This design was run with a modified .lib file in place of the original IHP SG13G2 PDK's. Gate delays, capacitances and power were changed (see the excerpt below), so these are not the results of the original IHP SG13G2. The PDK's .lef, .gds and wire RC files are unchanged.

`src/rtl/div_result_stage.sv`:
```
// Registered result stage behind the non-restoring divider array.
// It classifies each result (divide-by-zero, overflow, residue check), queues it in a small FIFO and counts residue errors.
module div_result_stage #(
  parameter int unsigned DEPTH = 2,
  parameter int unsigned CNT_W = 8
) (
  input  logic             clk,
  input  logic             rst_n,
  input  logic             in_valid,
  output logic             in_ready,
  input  logic [3:0]       in_dividend,
  input  logic [1:0]       in_divisor,
  input  logic [2:0]       in_q,
  input  logic [4:0]       in_r,
  output logic             out_valid,
  input  logic             out_ready,
  output logic [2:0]       out_q,
  output logic [4:0]       out_r,
  output logic             out_dz,
  output logic             out_ovf,
  output logic             out_err,
  output logic [CNT_W-1:0] err_cnt,
  input  logic             clr_cnt
);

  localparam int unsigned PTR_W = (DEPTH > 2) ? 2 : 1;
  localparam int unsigned OCC_W = PTR_W + 1;

  typedef struct packed {
    logic [2:0] q;
    logic [4:0] r;
    logic       dz;
    logic       ovf;
    logic       err;
  } entry_t;

  entry_t           mem [DEPTH];
  logic [PTR_W-1:0] wr_ptr;
  logic [PTR_W-1:0] rd_ptr;
  logic [OCC_W-1:0] count;

  logic             push_c;
  logic             pop_c;
  logic             dz_c;
  logic             ovf_c;
  logic [5:0]       prod_sum_c;
  entry_t           new_c;

  // Handshake flags depend on the occupancy register only
  assign in_ready  = (count != OCC_W'(DEPTH));
  assign out_valid = (count != '0);
  assign push_c    = in_valid && in_ready;
  assign pop_c     = out_valid && out_ready;

  // Classify the incoming result; the residue sum q*d + r is evaluated in 6 bits
  always_comb begin
    new_c      = '0;
    dz_c       = (in_divisor == 2'd0);
    ovf_c      = !dz_c && (in_divisor == 2'd1) && in_dividend[3];
    prod_sum_c = 6'(in_q) * 6'(in_divisor) + 6'(in_r[1:0]);
    if (dz_c) begin
      new_c.q  = 3'b111;
      new_c.r  = {1'b0, in_dividend};
      new_c.dz = 1'b1;
    end else begin
      new_c.q   = in_q;
      new_c.r   = in_r;
      new_c.ovf = ovf_c;
      if (!ovf_c) begin
        new_c.err = (in_r[4:2] != 3'd0) ||
                    (in_r[1:0] >= in_divisor) ||
                    (prod_sum_c != {2'b00, in_dividend});
      end
    end
  end

  always_ff @(posedge clk or negedge rst_n) begin
    if (!rst_n) begin
      count   <= '0;
      wr_ptr  <= '0;
      rd_ptr  <= '0;
      err_cnt <= '0;
      for (int i = 0; i < int'(DEPTH); i++) begin
        mem[i] <= '0;
      end
    end else begin
      if (push_c) begin
        mem[wr_ptr] <= new_c;
        wr_ptr      <= (wr_ptr == PTR_W'(DEPTH - 1)) ? '0 : wr_ptr + PTR_W'(1);
      end
      if (pop_c) begin
        rd_ptr <= (rd_ptr == PTR_W'(DEPTH - 1)) ? '0 : rd_ptr + PTR_W'(1);
      end
      case ({push_c, pop_c})
        2'b10:   count <= count + OCC_W'(1);
        2'b01:   count <= count - OCC_W'(1);
        default: count <= count;
      endcase
      // Clear wins over a same-cycle error push; the counter sticks at all-ones
      if (clr_cnt) begin
        err_cnt <= '0;
      end else if (push_c && new_c.err && (err_cnt != '1)) begin
        err_cnt <= err_cnt + CNT_W'(1);
      end
    end
  end

  assign out_q   = mem[rd_ptr].q;
  assign out_r   = mem[rd_ptr].r;
  assign out_dz  = mem[rd_ptr].dz;
  assign out_ovf = mem[rd_ptr].ovf;
  assign out_err = mem[rd_ptr].err;

endmodule

```
`config.mk`:
```
export PLATFORM = ihp-sg13g2
export DESIGN_NAME = div_result_stage
export DESIGN_NICKNAME = d
export VERILOG_FILES = /design/src/rtl/div_result_stage.sv
export SDC_FILE = /design/constraint.sdc
export NUM_CORES = 1
export LEC_CHECK = 0
export BUFFER_PORTS_ARGS = -buffer_cell sg13g2_buf_2
export CORE_MARGIN = 20
export CORE_UTILIZATION = 45
export CTS_CLUSTER_DIAMETER = 40
export DETAILED_ROUTE_END_ITERATION = 12
export GPL_TIMING_DRIVEN = 0
export LIB_FILES = /design/modified/sg13g2_stdcell_typ_1p20V_25C.lib
export PLACE_DENSITY_LB_ADDON = 0.25
export SLEW_MARGIN = 30
export SYNTH_ARGS = -nofsm -noshare
export SYNTH_HDL_FRONTEND = slang
export SYNTH_SLANG_ARGS = --single-unit
```
`constraint.sdc`:
```
create_clock -name clk -period 3.37 [get_ports clk]
set_input_delay 0.674 -clock clk [delete_from_list [all_inputs] [get_ports clk]]
set_output_delay 0.674 -clock clk [all_outputs]
set_load 0.03 [all_outputs]
```
`ihp-sg13g2_excerpts/config.mk`:
```
# Some lines of ihp-sg13g2/config.mk
# The design's config.mk overrides what is set with ?=.
export DONT_USE_CELLS += \
sg13g2_lgcp_1 \
sg13g2_sighold \
sg13g2_slgcp_1 \
sg13g2_dfrbp_2
export MIN_ROUTING_LAYER    ?= Metal2
export MAX_ROUTING_LAYER    ?= Metal5
```
`ihp-sg13g2_excerpts/tech.lef`:
```
# Some lines of ihp-sg13g2/lef/sg13g2_tech.lef
LAYER Metal2
  TYPE ROUTING ;
  DIRECTION VERTICAL ;
  PITCH 0.48 ;
  WIDTH 0.20 ;
END Metal2
LAYER Metal3
  TYPE ROUTING ;
  DIRECTION HORIZONTAL ;
  PITCH 0.42 ;
  WIDTH 0.20 ;
END Metal3
LAYER Metal4
  TYPE ROUTING ;
  DIRECTION VERTICAL ;
  PITCH 0.48 ;
  WIDTH 0.20 ;
END Metal4
LAYER Metal5
  TYPE ROUTING ;
  DIRECTION HORIZONTAL ;
  PITCH 0.42 ;
  WIDTH 0.20 ;
END Metal5
# Some lines of ihp-sg13g2/lef/sg13g2_stdcell.lef
SITE CoreSite
  CLASS CORE ;
  SIZE 0.48 BY 3.78 ;
END CoreSite
```
`ihp-sg13g2_excerpts/setRC.tcl`:
```
# Some lines of ihp-sg13g2/setRC.tcl
# Resistance in kohm and capacitance in pF, per um of wire. Final timing uses extracted values instead.
set_layer_rc -layer Metal2 -resistance 2.53519E-03 -capacitance 1.69121E-04
set_layer_rc -layer Metal3 -resistance 1.54329E-03 -capacitance 1.82832E-04
set_layer_rc -layer Metal4 -resistance 6.31424E-04 -capacitance 1.66454E-04
set_layer_rc -layer Metal5 -resistance 6.84051E-04 -capacitance 8.57431E-05
set_wire_rc -signal -resistance 2.07259E-03 -capacitance 1.73072E-04
set_wire_rc -clock -resistance 2.48603E-03 -capacitance 1.44812E-04
```
`ihp-sg13g2_excerpts/modified/cells.lib`:
```
/* Modified .lib (not the original IHP SG13G2 values) */
/* An excerpt, not the whole library; the values are the modified ones that the flow read. It holds,
   for a selection of cell families, the type with the most total area after synthesis. It also
   covers part of the worst setup path after layout. Delay tables are given for some arcs of that
   path, cut to the rows and columns near its slews and loads. Where several tables fit an arc's
   edges, the slowest sets its delay; tables that set no delay on this path are left out. The other
   tables are samples, cut to their first index points. Everything else is left out. */
/* /design/modified/sg13g2_stdcell_typ_1p20V_25C.lib (modified) */
library (sg13g2_stdcell_typ_1p20V_25C) {
  delay_model : table_lookup;
  capacitive_load_unit (1,pf);
  leakage_power_unit : "1pW";
  time_unit : "1ns";
  voltage_unit : "1V";
  nom_voltage : 1.2;
  power_lut_template (POWER_7x7ds1) {
    variable_1 : input_transition_time;
    variable_2 : total_output_net_capacitance;
  }
  lu_table_template (TIMING_DELAY_7x7ds1) {
    variable_1 : input_net_transition;
    variable_2 : total_output_net_capacitance;
  }
  power_lut_template (passive_POWER_7x1ds1) {
    variable_1 : input_transition_time;
  }
  cell (sg13g2_a21oi_1) {
    area : 9.072;
    cell_leakage_power : 114.477;
    pin (Y) {
      direction : "output";
      function : "!((A1*A2)+B1)";
    }
    pin (A1) {
      direction : "input";
      capacitance : 0.00235086;
    }
    pin (A2) {
      direction : "input";
      capacitance : 0.0023786;
    }
    pin (B1) {
      direction : "input";
      capacitance : 0.00224507;
    }
  }
  cell (sg13g2_a221oi_1) {
    area : 14.5152;
    pin (Y) {
      direction : "output";
      function : "!((A1*A2)+(B1*B2)+C1)";
      timing () {
        related_pin : "C1";
        timing_sense : negative_unate;
        timing_type : combinational;
        when : "(!A1 * !A2 * B1 * !B2)";
        cell_rise (TIMING_DELAY_7x7ds1) {
          index_1 ("0.0186, 0.0966");
          index_2 ("0.001, 0.0234");
          values ( \
            "0.060227, 0.225606", \
            "0.0883411, 0.257578" \
          );
        }
      }
    }
    pin (A1) {
      direction : "input";
      capacitance : 0.00231391;
    }
    pin (A2) {
      direction : "input";
      capacitance : 0.00234193;
    }
    pin (B1) {
      direction : "input";
      capacitance : 0.00228113;
    }
    pin (B2) {
      direction : "input";
      capacitance : 0.00235606;
    }
    pin (C1) {
      direction : "input";
      capacitance : 0.0022276;
    }
  }
  cell (sg13g2_and2_1) {
    area : 9.072;
    cell_leakage_power : 151.371;
    pin (X) {
      direction : "output";
      function : "(A*B)";
    }
    pin (A) {
      direction : "input";
      capacitance : 0.00287309;
    }
    pin (B) {
      direction : "input";
      capacitance : 0.00286582;
    }
  }
  cell (sg13g2_and4_1) {
    area : 14.5152;
    pin (X) {
      direction : "output";
      function : "(A*B*C*D)";
      timing () {
        related_pin : "D";
        timing_sense : positive_unate;
        timing_type : combinational;
        cell_rise (TIMING_DELAY_7x7ds1) {
          index_1 ("0.0966, 0.174");
          index_2 ("0.001, 0.0234");
          values ( \
            "0.186057, 0.278441", \
            "0.208843, 0.302388" \
          );
        }
      }
    }
    pin (A) {
      direction : "input";
      capacitance : 0.00267784;
    }
    pin (B) {
      direction : "input";
      capacitance : 0.00282024;
    }
    pin (C) {
      direction : "input";
      capacitance : 0.00281504;
    }
    pin (D) {
      direction : "input";
      capacitance : 0.00282404;
    }
  }
  cell (sg13g2_buf_1) {
    area : 7.2576;
    pin (X) {
      direction : "output";
      function : "A";
      timing () {
        related_pin : "A";
        timing_sense : positive_unate;
        timing_type : combinational;
        cell_rise (TIMING_DELAY_7x7ds1) {
          index_1 ("0.0186, 0.0966");
          index_2 ("0.0234, 0.039, 0.0648");
          values ( \
            "0.144144, 0.198614, 0.288524", \
            "0.186535, 0.241094, 0.330862" \
          );
        }
      }
    }
    pin (A) {
      direction : "input";
      capacitance : 0.00174281;
    }
  }
  cell (sg13g2_buf_8) {
    area : 23.5872;
    cell_leakage_power : 845.082;
    pin (X) {
      direction : "output";
      function : "A";
    }
    pin (A) {
      direction : "input";
      capacitance : 0.00659565;
    }
  }
  cell (sg13g2_dfrbpq_1) {
    area : 48.9888;
    cell_leakage_power : 622.83;
    pin (Q) {
      direction : "output";
      function : "IQ";
      timing () {
        related_pin : "CLK";
        timing_sense : non_unate;
        timing_type : rising_edge;
        cell_rise (TIMING_DELAY_7x7ds1) {
          index_1 ("0.0186, 0.0966");
          index_2 ("0.001, 0.0234");
          values ( \
            "0.121923, 0.172814", \
            "0.151229, 0.202568" \
          );
        }
      }
    }
    pin (CLK) {
      direction : "input";
      capacitance : 0.00290816;
      internal_power () {
        rise_power (passive_POWER_7x1ds1) {
          index_1 ("0.0186, 0.0966, 0.174");
          values ( \
            "0.0123724, 0.0119398, 0.0119693" \
          );
        }
      }
    }
    pin (D) {
      direction : "input";
      capacitance : 0.0014906;
    }
    pin (RESET_B) {
      direction : "input";
      capacitance : 0.00534099;
    }
    ff (IQ,IQN) {
      clear : "RESET_B'";
      clocked_on : "CLK";
      next_state : "D";
    }
  }
  cell (sg13g2_inv_1) {
    area : 5.4432;
    cell_leakage_power : 93.8748;
    pin (Y) {
      direction : "output";
      function : "!(A)";
      timing () {
        related_pin : "A";
        timing_sense : negative_unate;
        timing_type : combinational;
        cell_rise (TIMING_DELAY_7x7ds1) {
          index_1 ("0.0186, 0.0966, 0.174");
          index_2 ("0.001, 0.0234");
          values ( \
            "0.0250889, 0.103574", \
            "0.0485967, 0.155402", \
            "0.0603403, 0.196457" \
          );
        }
      }
    }
    pin (A) {
      direction : "input";
      capacitance : 0.00246601;
    }
  }
  cell (sg13g2_mux2_1) {
    area : 18.144;
    cell_leakage_power : 236.485;
    pin (X) {
      direction : "output";
      function : "(!S*A0)+(S*A1)";
      timing () {
        related_pin : "A0";
        timing_sense : positive_unate;
        timing_type : combinational;
        cell_rise (TIMING_DELAY_7x7ds1) {
          index_1 ("0.0186, 0.0966, 0.174");
          index_2 ("0.001, 0.0234");
          values ( \
            "0.0528785, 0.100146", \
            "0.0766482, 0.124138", \
            "0.0928234, 0.140911" \
          );
        }
      }
      internal_power () {
        related_pin : "S";
        rise_power (POWER_7x7ds1) {
          index_1 ("0.0186, 0.0966");
          index_2 ("0.001, 0.0234, 0.039");
          values ( \
            "0.00816909, 0.00851163, 0.00853638", \
            "0.00808689, 0.00841206, 0.00846462" \
          );
        }
      }
    }
    pin (A0) {
      direction : "input";
      capacitance : 0.00241908;
    }
    pin (A1) {
      direction : "input";
      capacitance : 0.00250961;
    }
    pin (S) {
      direction : "input";
      capacitance : 0.00439377;
    }
  }
  cell (sg13g2_nand2_1) {
    area : 7.2576;
    cell_leakage_power : 161.679;
    pin (Y) {
      direction : "output";
      function : "!(A*B)";
      timing () {
        related_pin : "A";
        timing_sense : negative_unate;
        timing_type : combinational;
        cell_rise (TIMING_DELAY_7x7ds1) {
          index_1 ("0.0186, 0.0966, 0.174");
          index_2 ("0.001, 0.0234");
          values ( \
            "0.0233995, 0.0894661", \
            "0.0450168, 0.133398", \
            "0.0558047, 0.168207" \
          );
        }
      }
    }
    pin (A) {
      direction : "input";
      capacitance : 0.00216445;
    }
    pin (B) {
      direction : "input";
      capacitance : 0.00223359;
    }
  }
  cell (sg13g2_nor2_1) {
    area : 7.2576;
    cell_leakage_power : 165.018;
    pin (Y) {
      direction : "output";
      function : "!(A+B)";
    }
    pin (A) {
      direction : "input";
      capacitance : 0.00237173;
    }
    pin (B) {
      direction : "input";
      capacitance : 0.00227687;
    }
  }
  cell (sg13g2_nor3_1) {
    area : 9.072;
    pin (Y) {
      direction : "output";
      function : "!(A+B+C)";
      timing () {
        related_pin : "B";
        timing_sense : negative_unate;
        timing_type : combinational;
        cell_fall (TIMING_DELAY_7x7ds1) {
          index_1 ("0.0186, 0.0966, 0.174");
          index_2 ("0.001, 0.0234");
          values ( \
            "0.0279074, 0.0783469", \
            "0.0566409, 0.125883", \
            "0.0728137, 0.161879" \
          );
        }
      }
    }
    pin (A) {
      direction : "input";
      capacitance : 0.00234856;
    }
    pin (B) {
      direction : "input";
      capacitance : 0.00235736;
    }
    pin (C) {
      direction : "input";
      capacitance : 0.00226103;
    }
  }
  cell (sg13g2_o21ai_1) {
    area : 9.072;
    cell_leakage_power : 169.698;
    pin (Y) {
      direction : "output";
      function : "!((A1+A2)*B1)";
      timing () {
        related_pin : "A1";
        timing_sense : negative_unate;
        timing_type : combinational;
        cell_fall (TIMING_DELAY_7x7ds1) {
          index_1 ("0.0186, 0.0966, 0.174");
          index_2 ("0.001, 0.0234");
          values ( \
            "0.0532941, 0.162592", \
            "0.084194, 0.203038", \
            "0.103369, 0.237243" \
          );
        }
      }
      internal_power () {
        related_pin : "B1";
        rise_power (POWER_7x7ds1) {
          index_1 ("0.0186, 0.0966, 0.174");
          index_2 ("0.001, 0.0234");
          values ( \
            "0.00157079, 0.00204713", \
            "0.00142854, 0.00182821", \
            "0.00156606, 0.00169404" \
          );
        }
      }
    }
    pin (A1) {
      direction : "input";
      capacitance : 0.00316926;
    }
    pin (A2) {
      direction : "input";
      capacitance : 0.00314016;
    }
    pin (B1) {
      direction : "input";
      capacitance : 0.00301705;
    }
  }
  cell (sg13g2_or2_1) {
    area : 9.072;
    cell_leakage_power : 165.449;
    pin (X) {
      direction : "output";
      function : "(A+B)";
    }
    pin (A) {
      direction : "input";
      capacitance : 0.00246875;
    }
    pin (B) {
      direction : "input";
      capacitance : 0.00229712;
    }
  }
  cell (sg13g2_or3_1) {
    area : 12.7008;
    pin (X) {
      direction : "output";
      function : "(A+B+C)";
      timing () {
        related_pin : "A";
        timing_sense : positive_unate;
        timing_type : combinational;
        cell_rise (TIMING_DELAY_7x7ds1) {
          index_1 ("0.0966, 0.174");
          index_2 ("0.001, 0.0234");
          values ( \
            "0.128639, 0.211642", \
            "0.162552, 0.246887" \
          );
        }
      }
    }
    pin (A) {
      direction : "input";
      capacitance : 0.00259423;
    }
    pin (B) {
      direction : "input";
      capacitance : 0.00252763;
    }
    pin (C) {
      direction : "input";
      capacitance : 0.00240308;
    }
  }
  cell (sg13g2_xnor2_1) {
    area : 14.5152;
    cell_leakage_power : 186.976;
    pin (Y) {
      direction : "output";
      function : "!(A^B)";
      timing () {
        related_pin : "A";
        timing_sense : non_unate;
        timing_type : combinational;
        cell_rise (TIMING_DELAY_7x7ds1) {
          index_1 ("0.0186, 0.0966, 0.174");
          index_2 ("0.001, 0.0234, 0.039");
          values ( \
            "0.0538521, 0.184551, 0.273584", \
            "0.0811184, 0.216397, 0.30579", \
            "0.0980567, 0.243903, 0.334069" \
          );
        }
      }
    }
    pin (A) {
      direction : "input";
      capacitance : 0.00455365;
    }
    pin (B) {
      direction : "input";
      capacitance : 0.00412153;
    }
  }
}
```
# results with the modified .lib
### The excerpt's cells in the synthesized netlist

Cells by type
* dfrbpq_1: number 34, area of all instances 1665.6 um^2
* mux2_1: number 29, area of all instances 526.2 um^2
* o21ai_1: number 24, area of all instances 217.7 um^2
* nand2_1: number 27, area of all instances 196.0 um^2
* nor2_1: number 19, area of all instances 137.9 um^2
* a21oi_1: number 14, area of all instances 127.0 um^2
* buf_8: number 5, area of all instances 117.9 um^2
* xnor2_1: number 8, area of all instances 116.1 um^2
* inv_1: number 11, area of all instances 59.9 um^2
* and2_1: number 5, area of all instances 45.4 um^2
* nor3_1: number 5, area of all instances 45.4 um^2
* a221oi_1: number 3, area of all instances 43.5 um^2
* buf_1: number 6, area of all instances 43.5 um^2
* or2_1: number 4, area of all instances 36.3 um^2
* and4_1: number 1, area of all instances 14.5 um^2
* or3_1: number 1, area of all instances 12.7 um^2
* other types (14): number 39, area of all instances 411.8 um^2
* total: number 235, area of all instances 3817.4 um^2

### Worst setup path after layout, arc by arc

Extracted parasitics: loads include the wires, and delays are computed at the effective capacitance, not at the whole load.

* kind: in2reg
* input arrival: 0.6740 ns

Arc by arc
* buf_2: timing arc A to X, edges rise to rise, wire delay to the input 0.0000 ns, slew at the input 0.0001 ns, fanout 2, load capacitance 0.0129 pF, arc delay 0.0816 ns
* buf_8: timing arc A to X, edges rise to rise, wire delay to the input 0.0001 ns, slew at the input 0.0450 ns, fanout 3, load capacitance 0.0139 pF, arc delay 0.0922 ns
* buf_1: timing arc A to X, edges rise to rise, wire delay to the input 0.0002 ns, slew at the input 0.0270 ns, fanout 8, load capacitance 0.0342 pF, arc delay 0.1861 ns
* and2_1: timing arc B to X, edges rise to rise, wire delay to the input 0.0007 ns, slew at the input 0.1811 ns, fanout 3, load capacitance 0.0117 pF, arc delay 0.1755 ns
* nor3_1: timing arc B to Y, edges rise to fall, wire delay to the input 0.0001 ns, slew at the input 0.0678 ns, fanout 1, load capacitance 0.0061 pF, arc delay 0.0603 ns
* or4_1: timing arc D to X, edges fall to fall, wire delay to the input 0.0001 ns, slew at the input 0.0668 ns, fanout 1, load capacitance 0.0040 pF, arc delay 0.2052 ns
* a221oi_1: timing arc C1 to Y, edges fall to rise, wire delay to the input 0.0000 ns, slew at the input 0.0542 ns, fanout 1, load capacitance 0.0033 pF, arc delay 0.0904 ns
* and4_1: timing arc D to X, edges rise to rise, wire delay to the input 0.0000 ns, slew at the input 0.1116 ns, fanout 1, load capacitance 0.0101 pF, arc delay 0.2279 ns
* buf_8: timing arc A to X, edges rise to rise, wire delay to the input 0.0001 ns, slew at the input 0.0711 ns, fanout 3, load capacitance 0.0108 pF, arc delay 0.1065 ns
* buf_1: timing arc A to X, edges rise to rise, wire delay to the input 0.0001 ns, slew at the input 0.0269 ns, fanout 8, load capacitance 0.0310 pF, arc delay 0.1749 ns
* or3_1: timing arc A to X, edges rise to rise, wire delay to the input 0.0005 ns, slew at the input 0.1649 ns, fanout 2, load capacitance 0.0092 pF, arc delay 0.1894 ns
* o21ai_1: timing arc A1 to Y, edges rise to fall, wire delay to the input 0.0001 ns, slew at the input 0.0616 ns, fanout 1, load capacitance 0.0024 pF, arc delay 0.0777 ns

* arrival time: 2.3435 ns
* data required time: 3.5522 ns
* path slack: 1.2087 ns

# results with the modified .lib
==> flow_metrics.tcl <==
set metrics [dict create \
    clk_pin_slew_ps 50 \
    finish.instance_area_mm2 0.00448 \
    yosysSeqAreaShare 0.436 \
    finalCritPeriodShare 0.641 \
    wirelength_um 6950 \
    grt_max_degree 9 \
    cts_buffers 9 \
    place_congestion 0.497 \
    min_period_ps 2160 \
    fin_cells 302 \
    cts_tree "built" \
    area_delta_synth_final_pct 17.3 \
    vdd_drop_max_v 0.00245 \
    drc 0 \
    yosys.area.top_type "dfrbpq_1" \
    synthesis.area_mm2 0.00382 \
    yosysWarnings 1 \
    synth-seq-cells 34 \
    cp_max_fo 8 \
    dpl_cell_area_mm2 0.00426 \
    die_h_um 132 \
    endpoint_kind "flip-flop" \
    syn_inst 235 \
    synth_nets 254 \
    ys.flop_type "dfrbpq_1" \
    cts_htree_levels 3 \
    rows 23 \
    taps 0 \
    fmax_mhz 463 \
    antenna_found_initial 0 \
    finalNetCount 317 \
    rrSetupSlack_ps 1990 \
    status "finished, final reports clean" \
    grt_pass1_vias 1875 \
    cts_setup_buffers 0 \
    totalNegativeSetupSlack_ps 0 \
    vias 1760 \
    power_density_mw_per_mm2 338 \
    power_leakage_uw 0.401 \
    synth_cell_types 30 \
    setup_viol_count_final 0 \
    p_seq_frac 0.575 \
    cp_slowest_cell "and4_1" \
    p_int_uw 1150 \
    final_max_slew_viol_count 0 \
    synth_top_area_frac 0.436 \
    grt_pass1_wl_um 11200 \
    io_pins 40 \
    critPathBufInv 5 \
    antennaDiodeCount 0 \
    viasPerCell 5.83 \
    drtPass1Iterations 4 \
    clock_latency_ps 270 \
    worst_pin_slew_ps 297 \
    hold_class "flip-flop to flip-flop" \
    cts_max_path_buffers 2 \
    drt-initial-drc-count 95 \
    grt_overflow_total 0 \
    fin_worst_skew_ps 3.90 \
    cp.arrival_ps 2340 \
    coreArea_mm2 0.00797 \
    ctsHoldBuffers 0 \
    postRouteAntennaNets 0 \
    power.switching_uw 370 \
    critPathTopFamily "simple AND/OR/NAND/NOR gates" \
    avgSynthCellArea_um2 16.2 \
    hpwl_um 5480 \
    ctsRootBufferMaster "buf_4" \
    drv_fanout 0 \
    worstPathRequired_ps 3550 \
    synth.area.top_cells "dfrbpq_1 (44%), mux2_1 (14%), o21ai_1 (5.7%)" \
    numPlacedInstances 287 \
    critPathKind "input pin to flip-flop" \
    track_usage 0.0579 \
    netSwitchingFraction 0.244 \
    cts_sinks 34 \
    cts_resized 0 \
    combPwrFrac 0.275 \
    rsz0062_at_grt "no" \
    maxCapViolations 0 \
    port_buffers 37 \
    drive_gt1_frac 0.205 \
    yosys.cell_count.top_type "dfrbpq_1" \
    fp.dieW_um 132 \
    maxSlewHeadroom 0.881 \
    clkPwrFrac 0.150 \
    wire_per_inst_um 23.0 \
    dieArea_mm2 0.0175 \
    fin_util 0.562 \
    crit_path_start_kind "input pin" \
    whs_ps 234 \
    hold_viol_final 0 \
    max_stage_delay_ps 230 \
    worstPathCellList "buf_2 > buf_8 > buf_1 > and2_1 > nor3_1 > or4_1 > a221oi_1 > and4_1 > buf_8 > buf_1 > or3_1 > o21ai_1" \
    initial_core_util 0.479 \
    synthTopCellsByCount "dfrbpq_1 (34), mux2_1 (29), nand2_1 (27)" \
]
## layout by cell type, fill, tap and decap left out, types with 3 or more instances in the layout
master,Yosys,layout
nand3_1,10,10
and2_1,5,5
nand4_1,3,3
buf_1,6,21
dfrbpq_1,34,34
buf_2,0,37
nor2b_1,7,7
a21oi_1,14,14
nand2b_1,3,3
buf_8,5,5
nor2_1,19,19
xnor2_1,8,8
or2_1,4,4
nand2_1,27,27
inv_1,11,11
mux2_1,29,29
nor3_1,5,5
a221oi_1,3,3
nor4_1,3,3
buf_4,1,16
o21ai_1,24,24
## power by group through the flow
| stage | combinational, uW | clock, uW | sequential (uW) |
|---|---|---|---|
| 5_1_grt | 460 | 245 | 886 |
| 2_1_floorplan | 299 | 0 | 869 |
| 6_report | 417 | 227 | 872 |
| 3_3_place_gp | 410 | 0 | 880 |
| 4_1_cts | 427 | 230 | 874 |
| 3_5_place_dp | 423 | 0 | 884 |
## layout make-up
cell class / count / area [um2]
repair buffers: 52 / 445
plain buffers: 12 / 176
fillers: 451 / 3490
clock buffers: 15 / 218
flip-flops and latches: 34 / 1670
inverters: 11 / 59.9
multi-input cells: 178 / 1920
## stage by stage
step,worst slack [ps],total power [uW]
detailed placement,934,1310
global route,1060,1590
global placement,1320,1290
CTS,1220,1530
floorplan,1530,1170
finish,1210,1520
## cell families (layout without fill, tap and decap cells)
logic type | after synthesis | in the layout | share of synthesized area
AOI/OAI and AO/OA | 45 | 45 | 0.115
xor gates and xnor gates | 9 | 9 | 0.0342
buffers and inverters | 23 | 90 | 0.0618
muxes | 29 | 29 | 0.138
DFF | 34 | 34 | 0.436
and+or+nand+nor | 95 | 95 | 0.215
## path summary, 6_finish.rpt
| path | startpoint | to | cells after the start |
|---|---|---|---|
| hold reg to reg | mem[3]$_DFFE_PN0P_ | mem[3]$_DFFE_PN0P_ | 1 |
| max in group asynchronous | rst_n | mem[15]$_DFFE_PN0P_ | 4 |
| setup / recovery | in_q[1] | err_cnt[7]$_DFFE_PN0P_ | 12 |
| hold / removal | mem[3]$_DFFE_PN0P_ | mem[3]$_DFFE_PN0P_ | 1 |
| min in group asynchronous | rst_n | err_cnt[3]$_DFFE_PN0P_ | 1 |
| setup reg to reg | count[0]$_DFFE_PN0P_ | mem[15]$_DFFE_PN0P_ | 8 |
## state kept, by name, summed over array words and instances (netlist names)
register and flops:
count 2, rd_ptr 1, err_cnt 8, mem 22, wr_ptr 1
## worst register-to-register path, delay by kind of cell (launching register included)
family                 cells  stage delay, ps
multiplexers               1             150
AND/OR/NAND/NOR            3             310
flip-flops                 1             170
buffers and inverters      4             670
## per-layer routing
layer | track usage | part of all wire | vias to the layer above | wire length, um
Metal1 | - | - | 967 | -
Metal2 | 0.145 | 0.55 | 782 | 3800
Metal3 | 0.0933 | 0.45 | 11 | 3100
Metal4 | 0 | 0.0072 | 0 | 50
Metal5 | 0 | 0 | - | 0
Note: power is estimated with default switching activity, not from simulation.
